### config.mk
export PLATFORM = ihp-sg13g2
export DESIGN_NAME = spi_slave
export DESIGN_NICKNAME = d
export VERILOG_FILES = /design/src/rtl/spi_slave.sv
export SDC_FILE = /design/constraint.sdc
export NUM_CORES = 1
export LEC_CHECK = 0
export BUFFER_PORTS_ARGS = -buffer_cell sg13g2_buf_4
export CAP_MARGIN = 20
export CORE_ASPECT_RATIO = 1.2
export CORE_MARGIN = 24
export CORE_UTILIZATION = 42
export CTS_CLUSTER_SIZE = 8
export DETAILED_ROUTE_END_ITERATION = 12
export PLACE_DENSITY = 0.63
export SLEW_MARGIN = 20
export SYNTH_ARGS = -nofsm -noshare
export SYNTH_HDL_FRONTEND = slang
export SYNTH_SLANG_ARGS = --single-unit
### constraint.sdc
create_clock -name clk -period 1.2 [get_ports clk]
set_input_delay 0.18 -clock clk [delete_from_list [all_inputs] [get_ports clk]]
set_output_delay 0.18 -clock clk [all_outputs]
set_load 0.01 [all_outputs]
### src/rtl/spi_slave.sv
// spi_slave: SPI mode-0 responder with oversampled pins, word-level rx strobe and one-word tx buffer.
// Optional: define SPI_SLAVE_MISO_TRISTATE_EN to release SPI_MISO (1'bz) while idle.  Rev 1.0
`default_nettype none

module spi_slave #(
  parameter int DATA_WIDTH  = 8,
  parameter int SYNC_STAGES = 2
) (
  input  logic                  clk,
  input  logic                  rst,
  input  logic                  SPI_SCLK,
  input  logic                  SPI_CS,
  input  logic                  SPI_MOSI,
  output logic                  SPI_MISO,
  input  logic [DATA_WIDTH-1:0] txData,
  input  logic                  txLoad,
  output logic                  txReady,
  output logic [DATA_WIDTH-1:0] rxData,
  output logic                  rxValid,
  output logic                  frameErr,
  output logic                  busy
);

  localparam int CNT_W = $clog2(DATA_WIDTH) + 1;
  localparam logic [0:0] IDLE   = 1'b0;
  localparam logic [0:0] ACTIVE = 1'b1;

  logic [SYNC_STAGES-1:0] sclk_sync, cs_sync, mosi_sync;
  logic                   sclk_s, cs_s, mosi_s, sclk_d, cs_d;
  logic                   sclk_rise, sclk_fall, cs_rise, cs_fall;

  logic [0:0]            state;
  logic [DATA_WIDTH-1:0] tx_buf;
  logic [DATA_WIDTH-2:0] tx_shift;
  logic                  miso_q;
  logic [DATA_WIDTH-2:0] rx_shift;
  logic [DATA_WIDTH-1:0] rx_word;
  logic [CNT_W-1:0]      bit_cnt;
  logic                  word_done;
  logic                  reload;
  logic [DATA_WIDTH-1:0] next_word;

  // CS synchronizer resets low so a CS already low at reset release produces no fall.
  always_ff @(posedge clk) begin
    if (rst) begin
      sclk_sync <= '0;
      cs_sync   <= '0;
      mosi_sync <= '0;
      sclk_d    <= 1'b0;
      cs_d      <= 1'b0;
    end else begin
      sclk_sync <= {sclk_sync[SYNC_STAGES-2:0], SPI_SCLK};
      cs_sync   <= {cs_sync[SYNC_STAGES-2:0], SPI_CS};
      mosi_sync <= {mosi_sync[SYNC_STAGES-2:0], SPI_MOSI};
      sclk_d    <= sclk_s;
      cs_d      <= cs_s;
    end
  end

  assign sclk_s    = sclk_sync[SYNC_STAGES-1];
  assign cs_s      = cs_sync[SYNC_STAGES-1];
  assign mosi_s    = mosi_sync[SYNC_STAGES-1];
  assign sclk_rise = sclk_s & ~sclk_d;
  assign sclk_fall = ~sclk_s & sclk_d;
  assign cs_rise   = cs_s & ~cs_d;
  assign cs_fall   = ~cs_s & cs_d;
  assign rx_word   = {rx_shift, mosi_s};

  assign reload = ((state == IDLE) && cs_fall) ||
                  ((state == ACTIVE) && !cs_rise && sclk_fall && word_done);

  // Empty buffer with a simultaneous load feeds txData straight into the shifter.
  always_comb begin
    next_word = '0;
    if (!txReady)
      next_word = tx_buf;
    else if (txLoad)
      next_word = txData;
  end

  always_ff @(posedge clk) begin
    if (rst) begin
      state     <= IDLE;
      tx_buf    <= '0;
      txReady   <= 1'b1;
      tx_shift  <= '0;
      miso_q    <= 1'b0;
      rx_shift  <= '0;
      rxData    <= '0;
      rxValid   <= 1'b0;
      frameErr  <= 1'b0;
      busy      <= 1'b0;
      bit_cnt   <= '0;
      word_done <= 1'b0;
    end else begin
      rxValid  <= 1'b0;
      frameErr <= 1'b0;

      if (txLoad && txReady && !reload) begin
        tx_buf  <= txData;
        txReady <= 1'b0;
      end
      if (reload && !txReady)
        txReady <= 1'b1;

      case (state)
        IDLE: begin
          if (cs_fall) begin
            state     <= ACTIVE;
            tx_shift  <= next_word[DATA_WIDTH-2:0];
            miso_q    <= next_word[DATA_WIDTH-1];
            rx_shift  <= '0;
            bit_cnt   <= '0;
            word_done <= 1'b0;
            busy      <= 1'b1;
          end
        end
        ACTIVE: begin
          if (cs_rise) begin
            state     <= IDLE;
            busy      <= 1'b0;
            miso_q    <= 1'b0;
            bit_cnt   <= '0;
            word_done <= 1'b0;
            if (bit_cnt != '0)
              frameErr <= 1'b1;
          end else if (sclk_rise) begin
            rx_shift <= rx_word[DATA_WIDTH-2:0];
            if (bit_cnt == CNT_W'(DATA_WIDTH - 1)) begin
              rxData    <= rx_word;
              rxValid   <= 1'b1;
              bit_cnt   <= '0;
              word_done <= 1'b1;
            end else begin
              bit_cnt <= bit_cnt + CNT_W'(1);
            end
          end else if (sclk_fall) begin
            if (word_done) begin
              tx_shift  <= next_word[DATA_WIDTH-2:0];
              miso_q    <= next_word[DATA_WIDTH-1];
              word_done <= 1'b0;
            end else begin
              miso_q   <= tx_shift[DATA_WIDTH-2];
              tx_shift <= tx_shift << 1;
            end
          end
        end
        default: state <= IDLE;
      endcase
    end
  end

`ifdef SPI_SLAVE_MISO_TRISTATE_EN
  assign SPI_MISO = (state == ACTIVE) ? miso_q : 1'bz;
`else
  assign SPI_MISO = miso_q;
`endif

endmodule

`default_nettype wire
Word level (Yosys, flattened, before mapping). Cells that the tools add are included.

Register bits after elaboration: 49. Word-level logic and storage cells: 100.

Mux-type cells: 37. Reduce and logical (&&, ||, !) cells: 22. Bitwise gates (word level): 11. Add/subtract/negate cells: 1. Equal/unequal tests: 12.

Operator list (count): $mux 7 (8); $pmux 7 s2 (2); $mux 1 (16); $mux 4 (4); $mux 8 (2); $ne 2x2->1 const B (6); $ne 3x3->1 const B (3); $reduce_and 3->1 (3); $pmux 1 s2 (4); $pmux 4 s2 (1); $reduce_and 4->1 (2); $logic_and 1x1->1 (7); $not 1->1 (7); $add 4x1->4 const B (1); $and 1x1->1 (4); $eq 4x3->1 const B (1); $ne 4x3->1 const B (1); $ne 4x4->1 const B (1); $reduce_and 2->1 (2); $reduce_bool 4->1 (1); $reduce_or 4->1 (1); $logic_not 1->1 (3); $reduce_or 3->1 (1); $reduce_or 2->1 (1); $logic_or 1x1->1 (1).

Longest topological paths before layout. Gate-level depths: netlist of run 1.

Word-level depth: 9. Gate-level depth with buffers: 6. Depth with buffers taken out: 4.

Worst setup path before layout of run 1. Ideal clock, no wire load.

Path type: register to register. Start point: register cs_d. End point: register tx_buf[0]. Period minus slack after synthesis: 0.925 ns. Stages on the path, launching flop included: 6. Data arrival time: 0.803 ns. Path slack: 0.275 ns. Library setup time: 0.122 ns. Required time: 1.078 ns. Cell sequence: dfrbpq_1 > nand2b_2 > nand4_1 > nand4_1 > buf_4 > mux2_1.

Word-level cells in the longest chain between the ends: 9. Elaborated cells between the ends (all ways): 11. Those cells by class: bitwise (3); reduce/logical (8).

RTL lines: start, declared (RTL line 29) `logic sclk_s, cs_s, mosi_s, sclk_d, cs_d;`; start signal, assigned (RTL line 56) `cs_d <= cs_s;`; $not 1->1 (RTL line 65) `assign cs_rise = cs_s & ~cs_d;`; $and 1x1->1 (RTL line 65); $logic_not 1->1 (RTL line 70) `((state == ACTIVE) && !cs_rise && sclk_fall && word_done);`; $logic_and 1x1->1 (3 in a row) (RTL line 70); $logic_or 1x1->1 (*) (RTL line 69) `assign reload = ((state == IDLE) && cs_fall) ||`; $logic_not 1->1 (*) (RTL line 99) `if (txLoad && txReady && !reload) begin`; $logic_and 1x1->1 (*) (RTL line 99); end signal, assigned (RTL line 100) `tx_buf <= txData;`; end, declared (RTL line 33) `logic [DATA_WIDTH-1:0] tx_buf;`.

Every way passes the cells marked *; elsewhere a longest branch is shown, timed or not. A chain may end at the register's enable or synchronous reset.

Worst setup path after layout of run 1.
Start point: register state. End point: register tx_shift[2].

Word-level cells in the longest chain between the ends: 3. Elaborated cells between the ends (all ways): 7. Those cells by class: eq/ne (4); mux (1); bitwise (1); reduce/logical (1).

RTL lines: start, declared (RTL line 32) `logic [0:0] state;`; start signal, assigned (RTL line 83) `state <= IDLE;`; start signal, assigned (RTL line 109) `state <= ACTIVE;`; start signal, assigned (RTL line 120) `state <= IDLE;`; $not 1->1; $ne 2x2->1 (no line); $reduce_and 4->1 (no line); end signal, assigned (RTL line 110) `tx_shift <= next_word[DATA_WIDTH-2:0];`; end signal, assigned (RTL line 139) `tx_shift <= next_word[DATA_WIDTH-2:0];`; end signal, assigned (RTL line 144) `tx_shift <= tx_shift << 1;`; end, declared (RTL line 34) `logic [DATA_WIDTH-2:0] tx_shift;`.

Several ways; a longest one is shown, not always the timed one.

==> summary.txt, run 1 <==
Clock tree
  • Worst skew pair latency: 240 ps
  • Total CTS buffers: 9
  • CTS sink cnt: 49
  • H-tree depth: 3
  • CTS tree: done
  • Hold buffer count at CTS: 0
  • Root Buffer: buf_4
  • Clock Pin Slew Worst Setup and Hold Paths: 50 ps
  • Clock buffer depth: 2

Worst setup path
  • CP Class: register to register
  • Worst Path Max Fanout: 6
  • Critical Path RT: 1300 ps
  • Worst setup EP type: register
  • Setup crit start kind: register
  • CP arrival: 1190 ps

Layout
  • Share of cells above drive strength 1: 14.04%
  • Final nets: 365
  • Area growth syn-to-layout: 20.47%
  • ANT cells: 0
  • Layout Utilization: 52.02%

Detailed routing
  • Post-DRT Antenna Nets: 0
  • Metal4 wire length: 104 um
  • Metal2 Routed Length: 3.884 mm
  • Residual DRC count: 0
  • DRT Wirelength: 7.206 mm
  • Vias: 1937
  • Routed length per instance: 20.24 um
  • Initial DRC count: 93
  • Metal3 wire len: 3.217 mm
  • Drt pass-1 iters: 4
  • Uppermost layer routed: Metal4
  • Vias per cell: 5.441

Power
  • Peak supply drop: 3.785 mV
  • Power per cell area: 583.8 nW/um^2
  • Leak Pwr: 0.3254 uW

STA
  • RSZ-0062 raised after global routing: no
  • Clock skew: 6.286 ps
  • Fmax: 0.9222 GHz
  • Worst slew pin tran: 185.2 ps
  • Final hold viol count: 0
  • Setup Total Neg Slack: 0 ps
  • Fin crit period: 1084 ps
  • Final critical-path share of the clock period: 90.36%
  • Slew HR: 92.61%
  • Final setup viols: 0
  • Final Max Tran Viols: 0
  • Max-fanout violation count: 0

Status
  • Status: finished clean

Synth
  • Mapped cell area: 4431 um^2
  • Most frequent cell after synthesis: dfrbpq_1
  • Syn Inst Count: 255
  • Leading area contributor after synthesis: dfrbpq_1
  • Top FF cell, synth: dfrbpq_1
  • Mapped Avg Cell Area: 17.38 um^2
  • Yosys reg bits: 49
  • Seq/Total Area, Yosys: 54.18%
  • Ys Warns: 1
  • Post-synth cell types: 29
  • Commonest cells post-synth: dfrbpq_1, nand3_1, o21ai_1
  • Yosys top cell area share: 54.18%
  • Top post-synthesis cells by area: dfrbpq_1, nand3_1, o21ai_1

Job
  • Max-cap violations: 0

Die
  • Die width: 141.8 um
  • # IOs: 27
  • Starting density of the core: 43.18%
  • DIE HEIGHT: 160.5 um
  • Row cnt: 29
  • Core Area: 10260 um^2
  • # Taps: 0
  • Die footprint: 22750 um^2

Placed design
  • Final HPWL DP: 5.557 mm
  • Final RePlAce weighted congestion: 0.4897
  • # port buffers: 26

GRT
  • Gr usage total: 4.704%
  • Vias in the first global route: 2077
  • Initial antenna violation count: 0
  • Largest net degree at the start of global routing: 9
  • First-pass GRT wire length: 12.11 mm
  • Overflow after GRT: 0

Hold path
  • Type of the worst min-delay path: input port to register
==> power breakdown <==
part / switching [uW] / internal [uW]
sequential: 12.7 / 2250
clock: 366 / 294
combinational: 100 / 98.1
total: 479 / 2640
==> per-layer routing <==
layer	up-vias	track usage, %
Metal5	-	0
Metal4	0	0
Metal3	36	7.478
Metal2	821	11.75
Metal1	1080	-
==> layout make-up <==
class	instances	area, um^2
clock buffers	9	130.6
clock inverters	7	38.10
fillers	625	4922
inverters	8	45.36
multi-input cells	176	1735
flip-flops and latches	49	2400
tie cells	49	355.6
repair buffers	58	633.2
==> logic make-up (layout without fill, tap and decap cells) <==
| group | Yosys count | after routing | share of synthesized area [%] |
|---|---|---|---|
| AND/OR/NAND/NOR | 115 | 115 | 24.53 |
| AO/OA/AOI/OAI | 53 | 53 | 11.34 |
| flip-flops | 49 | 49 | 54.18 |
| buffers and inverters | 29 | 82 | 6.511 |
| multiplexers | 8 | 8 | 3.276 |
| other | 1 | 49 | 0.1638 |
==> placed cells by master, fill, tap and decap left out <==
master and n:
dfrbpq_1 49, and3_2 1, and2_1 2, buf_4 37
buf_1 25, nand2b_2 2, nor3_1 2, a221oi_1 2
a22oi_1 2, nand2b_1 11, a21oi_1 22, or2_1 1
nor2_1 3, tiehi 49, mux2_1 8, inv_1 14
nand4_1 10, nor2b_1 24, a21o_1 2, nand3_1 43
and3_1 1, nor2_2 1, nor4_1 4, nor2b_2 3
inv_2 1, nand3b_1 1, nand2_1 6, o21ai_1 25
buf_2 5
==> state kept, by name, summed over array words and instances (netlist names) <==
register	cells
tx_shift	7
bit_cnt	4
rxValid	1
rxData	8
cs_d	1
txReady	1
sclk_sync	2
cs_sync	2
state	1
busy	1
rx_shift	7
word_done	1
mosi_sync	2
tx_buf	8
frameErr	1
sclk_d	1
SPI_MISO	1
==> worst max-delay path, cell delays in order, from the launching register on <==
cell and delay, ps:
dfrbpq_1 230, buf_1 150, buf_2 130, nand3_1 130
a21o_1 210, o21ai_1 110
==> repair_timing <==
action / 4_1_cts / 5_1_grt
setup buffers: 2 / 1
pin swaps: 2 / 0
resized for setup: 1 / 3
setup endpoints to repair: 19 / 21
==> through the flow <==
step	cell area [um^2]	setup slack [ps]	power [uW]	instances	hold WS (ps)
global placement	5149	-127.4	2483	339	249.0
global route	5338	5.743	3226	356	66.20
CTS	5342	27.98	3140	357	86.18
finish	5338	115.6	3116	356	94.69
floorplan	4779	275.0	2422	303	246.4
detailed placement	5149	-108.8	2485	339	249.8
==> final timing paths <==
check,slack (ps),depth (start not counted),to,from
hold / removal,90,2,cs_sync[0]$_SDFF_PP0_,SPI_CS
setup / recovery,120,5,tx_shift[2]$_SDFFE_PP0P_,state$_SDFF_PP0_
hold reg to reg,260,1,mosi_sync[1]$_SDFF_PP0_,mosi_sync[0]$_SDFF_PP0_
setup reg to reg,120,5,tx_shift[2]$_SDFFE_PP0P_,state$_SDFF_PP0_
Power figures use the tool's default switching activity.
==> run 2, diff against run 1 <==
--- a/config.mk
+++ b/config.mk
@@ -6,12 +6,12 @@
 export NUM_CORES = 1
 export LEC_CHECK = 0
 export BUFFER_PORTS_ARGS = -buffer_cell sg13g2_buf_4
-export CAP_MARGIN = 20
 export CORE_ASPECT_RATIO = 1.2
 export CORE_MARGIN = 24
 export CORE_UTILIZATION = 42
 export CTS_CLUSTER_SIZE = 8
 export DETAILED_ROUTE_END_ITERATION = 12
+export GPL_TIMING_DRIVEN = 0
 export PLACE_DENSITY = 0.63
 export SLEW_MARGIN = 20
 export SYNTH_ARGS = -nofsm -noshare
==> run 2 against run 1 <==
Compared with the run above: sequential share of layout area shrank 2.1 points; combinational power is 13% higher; worst hold slack lost 11 ps; sequential power hardly changed; routed wire length increased by 12%; worst setup slack lost 39 ps; clock power rose by 3%; final area increased by 5.1%; first-iteration DRC count is 70% higher; via count increased by 5.4%; global-route usage rose by 0.60 points; sequential cell count did not move; largest power group unchanged.
==> summary.txt, run 2 (synthesized netlist as in run 1, its figures left out) <==
GRT
  • Grt Metal4 use: 0%
  • First-pass GRT wire length: 13.31 mm
  • Vias in the first global route: 2109
  • Largest net degree at the start of global routing: 9
  • GRT Metal2 Usage: 13.55%
  • Metal3 usage: 8.187%
  • Initial antenna violation count: 0
  • Gr busiest metal: Metal2
  • Overflow after GRT: 0
  • Gr usage total: 5.304%

Clock tree
  • CTS tree: done
  • Hold buffer count at CTS: 0
  • Root Buffer: buf_4
  • Clock buffer depth: 2
  • Total CTS buffers: 9
  • H-tree depth: 3
  • Worst skew pair latency: 240 ps
  • CTS sink cnt: 49
  • Clock Pin Slew Worst Setup and Hold Paths: 50 ps

STA
  • Final setup viols: 0
  • Final hold viol count: 0
  • Slew HR: 92.51%
  • Final Max Tran Viols: 0
  • Clock skew: 5.599 ps
  • Post-route worst setup slack: 76.52 ps
  • Final critical-path share of the clock period: 93.62%
  • Fmax: 0.8901 GHz
  • Fin crit period: 1123 ps
  • Max-fanout violation count: 0
  • Worst slew pin tran: 187.8 ps

Die
  • DIE HEIGHT: 160.5 um
  • Starting density of the core: 43.18%
  • Die footprint: 22750 um^2
  • # Taps: 0
  • Core Area: 10260 um^2
  • # IOs: 27
  • Die width: 141.8 um
  • Row cnt: 29

Worst setup path
  • R2r worst-path depth: 9
  • Critical Path RT: 1320 ps
  • RR Startpoint: state$_SDFF_PP0_
  • Setup crit start kind: register
  • CP max stage delay: 180 ps
  • CP Class: register to register
  • Crit path from: state$_SDFF_PP0_
  • CP arrival: 1240 ps
  • Worst reg2reg endpoint: rxData[1]$_SDFFE_PP0P_
  • Worst Path Max Fanout: 8
  • CP Cell Sequence: buf_4 -> buf_8 -> and3_1 -> buf_4 -> buf_8 -> buf_8 -> buf_4 -> nand3_1 -> a21oi_1
  • R2r setup slk: 80 ps
  • Worst setup EP type: register
  • Slowest CP cell: dfrbpq_1
  • CP endpoint: rxData[1]$_SDFFE_PP0P_

Detailed routing
  • Vias: 2042
  • Metal2 Routed Length: 4.456 mm
  • Metal4 wire length: 124 um
  • Metal3 wire len: 3.481 mm
  • DRT Wirelength: 8.074 mm
  • Vias per cell: 5.504
  • Residual DRC count: 0
  • Post-DRT Antenna Nets: 0
  • Routed length per instance: 21.76 um
  • Initial DRC count: 158
  • Drt pass-1 iters: 4

Layout
  • Final nets: 380
  • Layout Utilization: 54.68%
  • Area growth syn-to-layout: 26.62%
  • ANT cells: 0
  • Share of cells above drive strength 1: 19.41%
  • Flip-flop and latch area: 2404 um^2
  • Biggest regs: rxData (8), tx_buf (8)
  • Multi-input logic area: 1735 um^2
  • Fill count: 605
  • Finished Layout Cells: 371
  • Most frequent cells in the layout: tiehi, dfrbpq_1, buf_4, nand3_1, o21ai_1
  • Commonest non-fill, non-tap cell in the layout: tiehi

Hold path
  • Type of the worst min-delay path: input port to register

Job
  • Max-cap violations: 0

Power
  • Peak supply drop: 4.314 mV
  • Leak Pwr: 0.3139 uW
  • Power per cell area: 562.6 nW/um^2

Placed design
  • Placed cell count: 348
  • Final HPWL DP: 5.960 mm
  • Pre-CTS setup slack: -260.8 ps
  • # port buffers: 25
  • Final RePlAce weighted congestion: 0.4881

Status
  • Status: finished clean
-- run 2: changes by cell type in the layout (fill, tap and decap cells not counted), sizes merged --
cell  before  now
buf       67   82
-- run 2: final cells by class --
| cell class | count | share of cell area, % |
|---|---|---|
| repair buffers | 52 | 11.61 |
| flip-flops and latches | 49 | 42.85 |
| multi-input cells | 176 | 30.92 |
| tie cells | 49 | 6.339 |
| clock buffers | 9 | 2.329 |
| clock inverters | 7 | 0.6792 |
| plain buffers | 21 | 4.463 |
| inverters | 8 | 0.8085 |
-- run 2: layer usage --
layer,up-vias,share of wire [%]
Metal1,1113,-
Metal2,883,55
Metal3,38,43
Metal4,8,1.5
Metal5,-,0.15
-- run 2: critical path, delay by kind of cell (launching register included) --
family	cells	cell delay [ps]
AO/OA/AOI/OAI	1	80
AND/OR/NAND/NOR	2	210
buffers and inverters	6	520
flip-flops	1	180
-- run 2: how the worst min path moves through the flow --
stage | startpoint | to | slack [ps] | cells past startpoint
detailed placement | mosi_sync[0]$_SDFF_PP0_ | mosi_sync[1]$_SDFF_PP0_ | 250 | 1
global route | SPI_SCLK | sclk_sync[0]$_SDFF_PP0_ | 50 | 2
floorplan | cs_sync[0]$_SDFF_PP0_ | cs_sync[1]$_SDFF_PP0_ | 250 | 1
finish | SPI_MOSI | mosi_sync[0]$_SDFF_PP0_ | 80 | 2
global placement | mosi_sync[0]$_SDFF_PP0_ | mosi_sync[1]$_SDFF_PP0_ | 250 | 1
CTS | SPI_MOSI | mosi_sync[0]$_SDFF_PP0_ | 70 | 2
-- run 2: repair_timing --
item	in CTS	in global routing
resized for setup	9	17
setup endpoints to repair	25	37
setup buffers	4	3
pin swaps	0	4
-- run 2: where the power goes --
part	switching, uW	internal [uW]
combinational	109	113
clock	382	294
sequential	11.8	2240
total	504	2650
-- run 2: stage by stage --
| step | setup TNS [ps] | total power (uW) | hold WS [ps] | cell area, um^2 |
|---|---|---|---|---|
| final | 0 | 3156 | 84.14 | 5610 |
| after floorplan | 0 | 2422 | 246.4 | 4779 |
| after global routing | -16.80 | 3280 | 47.33 | 5610 |
| after CTS | 0 | 3175 | 68.67 | 5516 |
| after detailed placement | -3518 | 2497 | 251.1 | 5287 |
| after global placement | 0 | 2485 | 248.0 | 5142 |
==> run 3, diff against run 2 <==
--- a/config.mk
+++ b/config.mk
@@ -13,6 +13,7 @@
 export DETAILED_ROUTE_END_ITERATION = 12
 export GPL_TIMING_DRIVEN = 0
 export PLACE_DENSITY = 0.63
+export REMOVE_ABC_BUFFERS = 1
 export SLEW_MARGIN = 20
 export SYNTH_ARGS = -nofsm -noshare
 export SYNTH_HDL_FRONTEND = slang
==> run 3 against run 2 <==
Compared with the run above: sequential power hardly changed; final area is 2.2% lower; routed wire length is 4.1% lower; sequential cell count stayed put; worst hold slack better by 8.9 ps; combinational power is 5% lower; first-iteration DRC count is 27% lower; via count is 1.6% lower; sequential share of layout area is 0.96 points higher; largest power group unchanged; highest routed layer is now Metal4.
==> summary.txt, run 3 (synthesized netlist as in run 1, its figures left out) <==
Die
  • # IOs: 27
  • Die footprint: 22750 um^2
  • Core Area: 10260 um^2
  • Starting density of the core: 43.18%
  • DIE HEIGHT: 160.5 um
  • Die width: 141.8 um
  • Row cnt: 29
  • # Taps: 0

Worst setup path
  • RR Startpoint: state$_SDFF_PP0_
  • R2r setup slk: 70 ps
  • Worst setup EP type: register
  • R2r worst-path depth: 8
  • Worst reg2reg endpoint: tx_buf[0]$_SDFFE_PP0P_
  • Critical Path RT: 1320 ps
  • CP Class: register to register
  • Worst Path Max Fanout: 8
  • Setup crit start kind: register
  • CP arrival: 1240 ps

STA
  • Max-fanout violation count: 0
  • Post-route worst setup slack: 73.96 ps
  • Clock skew: 5.049 ps
  • Worst hold-check slack: 93.02 ps
  • Final hold viol count: 0
  • Slew HR: 92.48%
  • Fmax: 0.8881 GHz
  • Fin crit period: 1126 ps
  • Final setup viols: 0
  • Final Max Tran Viols: 0
  • Final critical-path share of the clock period: 93.84%
  • Worst slew pin tran: 188.7 ps

Layout
  • Fill count: 583
  • Final nets: 377
  • Area growth syn-to-layout: 23.83%
  • ANT cells: 0
  • Most frequent cells in the layout: tiehi, dfrbpq_1, nand3_1, buf_4, buf_1
  • Commonest non-fill, non-tap cell in the layout: tiehi
  • Biggest regs: rxData (8), tx_buf (8)
  • Design Area, Final: 5487 um^2
  • Share of cells above drive strength 1: 14.95%

Power
  • Leak Pwr: 0.3257 uW
  • Switching Power: 487.5 uW
  • Cell Int Power: 2646 uW
  • Register share of total power: 72.1%
  • Power per cell area: 571.1 nW/um^2
  • Clock power share: 21.2%
  • Switching portion of total power: 15.56%
  • Peak supply drop: 5.852 mV
  • Comb pwr share: 6.8%
  • Tot Pwr: 3133 uW

Clock tree
  • H-tree depth: 3
  • Clock buffer depth: 2
  • Hold buffer count at CTS: 0
  • Clock Pin Slew Worst Setup and Hold Paths: 50 ps
  • CTS tree: done
  • Total CTS buffers: 9
  • CTS sink cnt: 49
  • Root Buffer: buf_4
  • Worst skew pair latency: 230 ps

GRT
  • Largest net degree at the start of global routing: 9
  • Overflow after GRT: 0
  • Initial antenna violation count: 0
  • First-pass GRT wire length: 12.41 mm
  • Vias in the first global route: 2039
  • Gr usage total: 4.860%

Status
  • Status: finished clean

Placed design
  • Pre-CTS setup slack: -1176 ps
  • Final HPWL DP: 5.656 mm
  • # port buffers: 26
  • DP Area: 5131 um^2
  • Final RePlAce weighted congestion: 0.4947

Job
  • Max-cap violations: 0

Detailed routing
  • Initial DRC count: 116
  • DRT Wirelength: 7.739 mm
  • Drt pass-1 iters: 4
  • Routed length per instance: 21.03 um
  • Vias: 2010
  • Residual DRC count: 0
  • Post-DRT Antenna Nets: 0
  • Vias per cell: 5.462

Hold path
  • Worst Hold End: sclk_sync[0]$_SDFF_PP0_
  • HP Start: SPI_SCLK
  • Type of the worst min-delay path: input port to register
  • Hold path depth: 2
-- run 3: final cells by class --
cell class | instances | area, um^2 | share of cell area (%)
multi-input combinational | 176 | 1735 | 31.61
sequential | 49 | 2404 | 43.82
clock buffer | 9 | 130.6 | 2.381
tie | 49 | 355.6 | 6.481
inverter | 8 | 48.99 | 0.8929
clock inverter | 7 | 38.10 | 0.6944
timing repair buffer | 70 | 774.7 | 14.12
-- run 3: worst max-delay path by stage --
stage,from,to,slack (ps),depth (start not counted)
after floorplan,state$_SDFF_PP0_,tx_buf[0]$_SDFFE_PP0P_,-170,4
after global placement,state$_SDFF_PP0_,tx_buf[5]$_SDFFE_PP0P_,-630,4
after detailed placement,state$_SDFF_PP0_,tx_buf[5]$_SDFFE_PP0P_,-1180,10
after CTS,cs_d$_SDFF_PP0_,rxData[4]$_SDFFE_PP0P_,8,6
after global routing,cs_d$_SDFF_PP0_,tx_buf[5]$_SDFFE_PP0P_,-2,6
final,state$_SDFF_PP0_,tx_buf[0]$_SDFFE_PP0P_,70,8
-- run 3: per-layer routing --
layer   vias up  wire, um  GRT usage [%]
Metal1     1110         -              -
Metal2      866      4215          12.43
Metal3       34      3333          7.414
Metal4        0       190         0.1004
Metal5        -         0              0
-- run 3: power by group through the flow --
| stage | Clock [uW] | Sequential (uW) | Combinational, uW |
|---|---|---|---|
| floorplan | 0 | 2290 | 105 |
| detailed placement | 0 | 2290 | 198 |
| global route | 749 | 2260 | 235 |
| CTS | 689 | 2260 | 207 |
| finish | 664 | 2260 | 212 |
| global placement | 0 | 2300 | 172 |
-- run 3: repair_timing --
item / 4_1_cts / 5_1_grt
endpoints found under the hold margin: 0 / 0
pin swaps: 1 / 3
resized for setup: 18 / 5
setup buffers: 4 / 13
endpoints found under the setup margin: 38 / 23
-- run 3: stage by stage --
step	TNS (ps)	cells	utilization, %
2_1_floorplan	-1356	282	-
3_3_place_gp	-10240	308	47.89
3_5_place_dp	-20280	338	50.01
4_1_cts	0	356	52.57
5_1_grt	-2.892	368	53.47
6_report	0	368	53.47
-- run 3: critical path, stage by stage, from the launching register on --
cell and delay [ps]:
dfrbpq_2 240, buf_8 100, inv_4 40, nand2b_2 50, buf_8 90, buf_8 80
nand4_1 120, buf_4 140, mux2_1 140
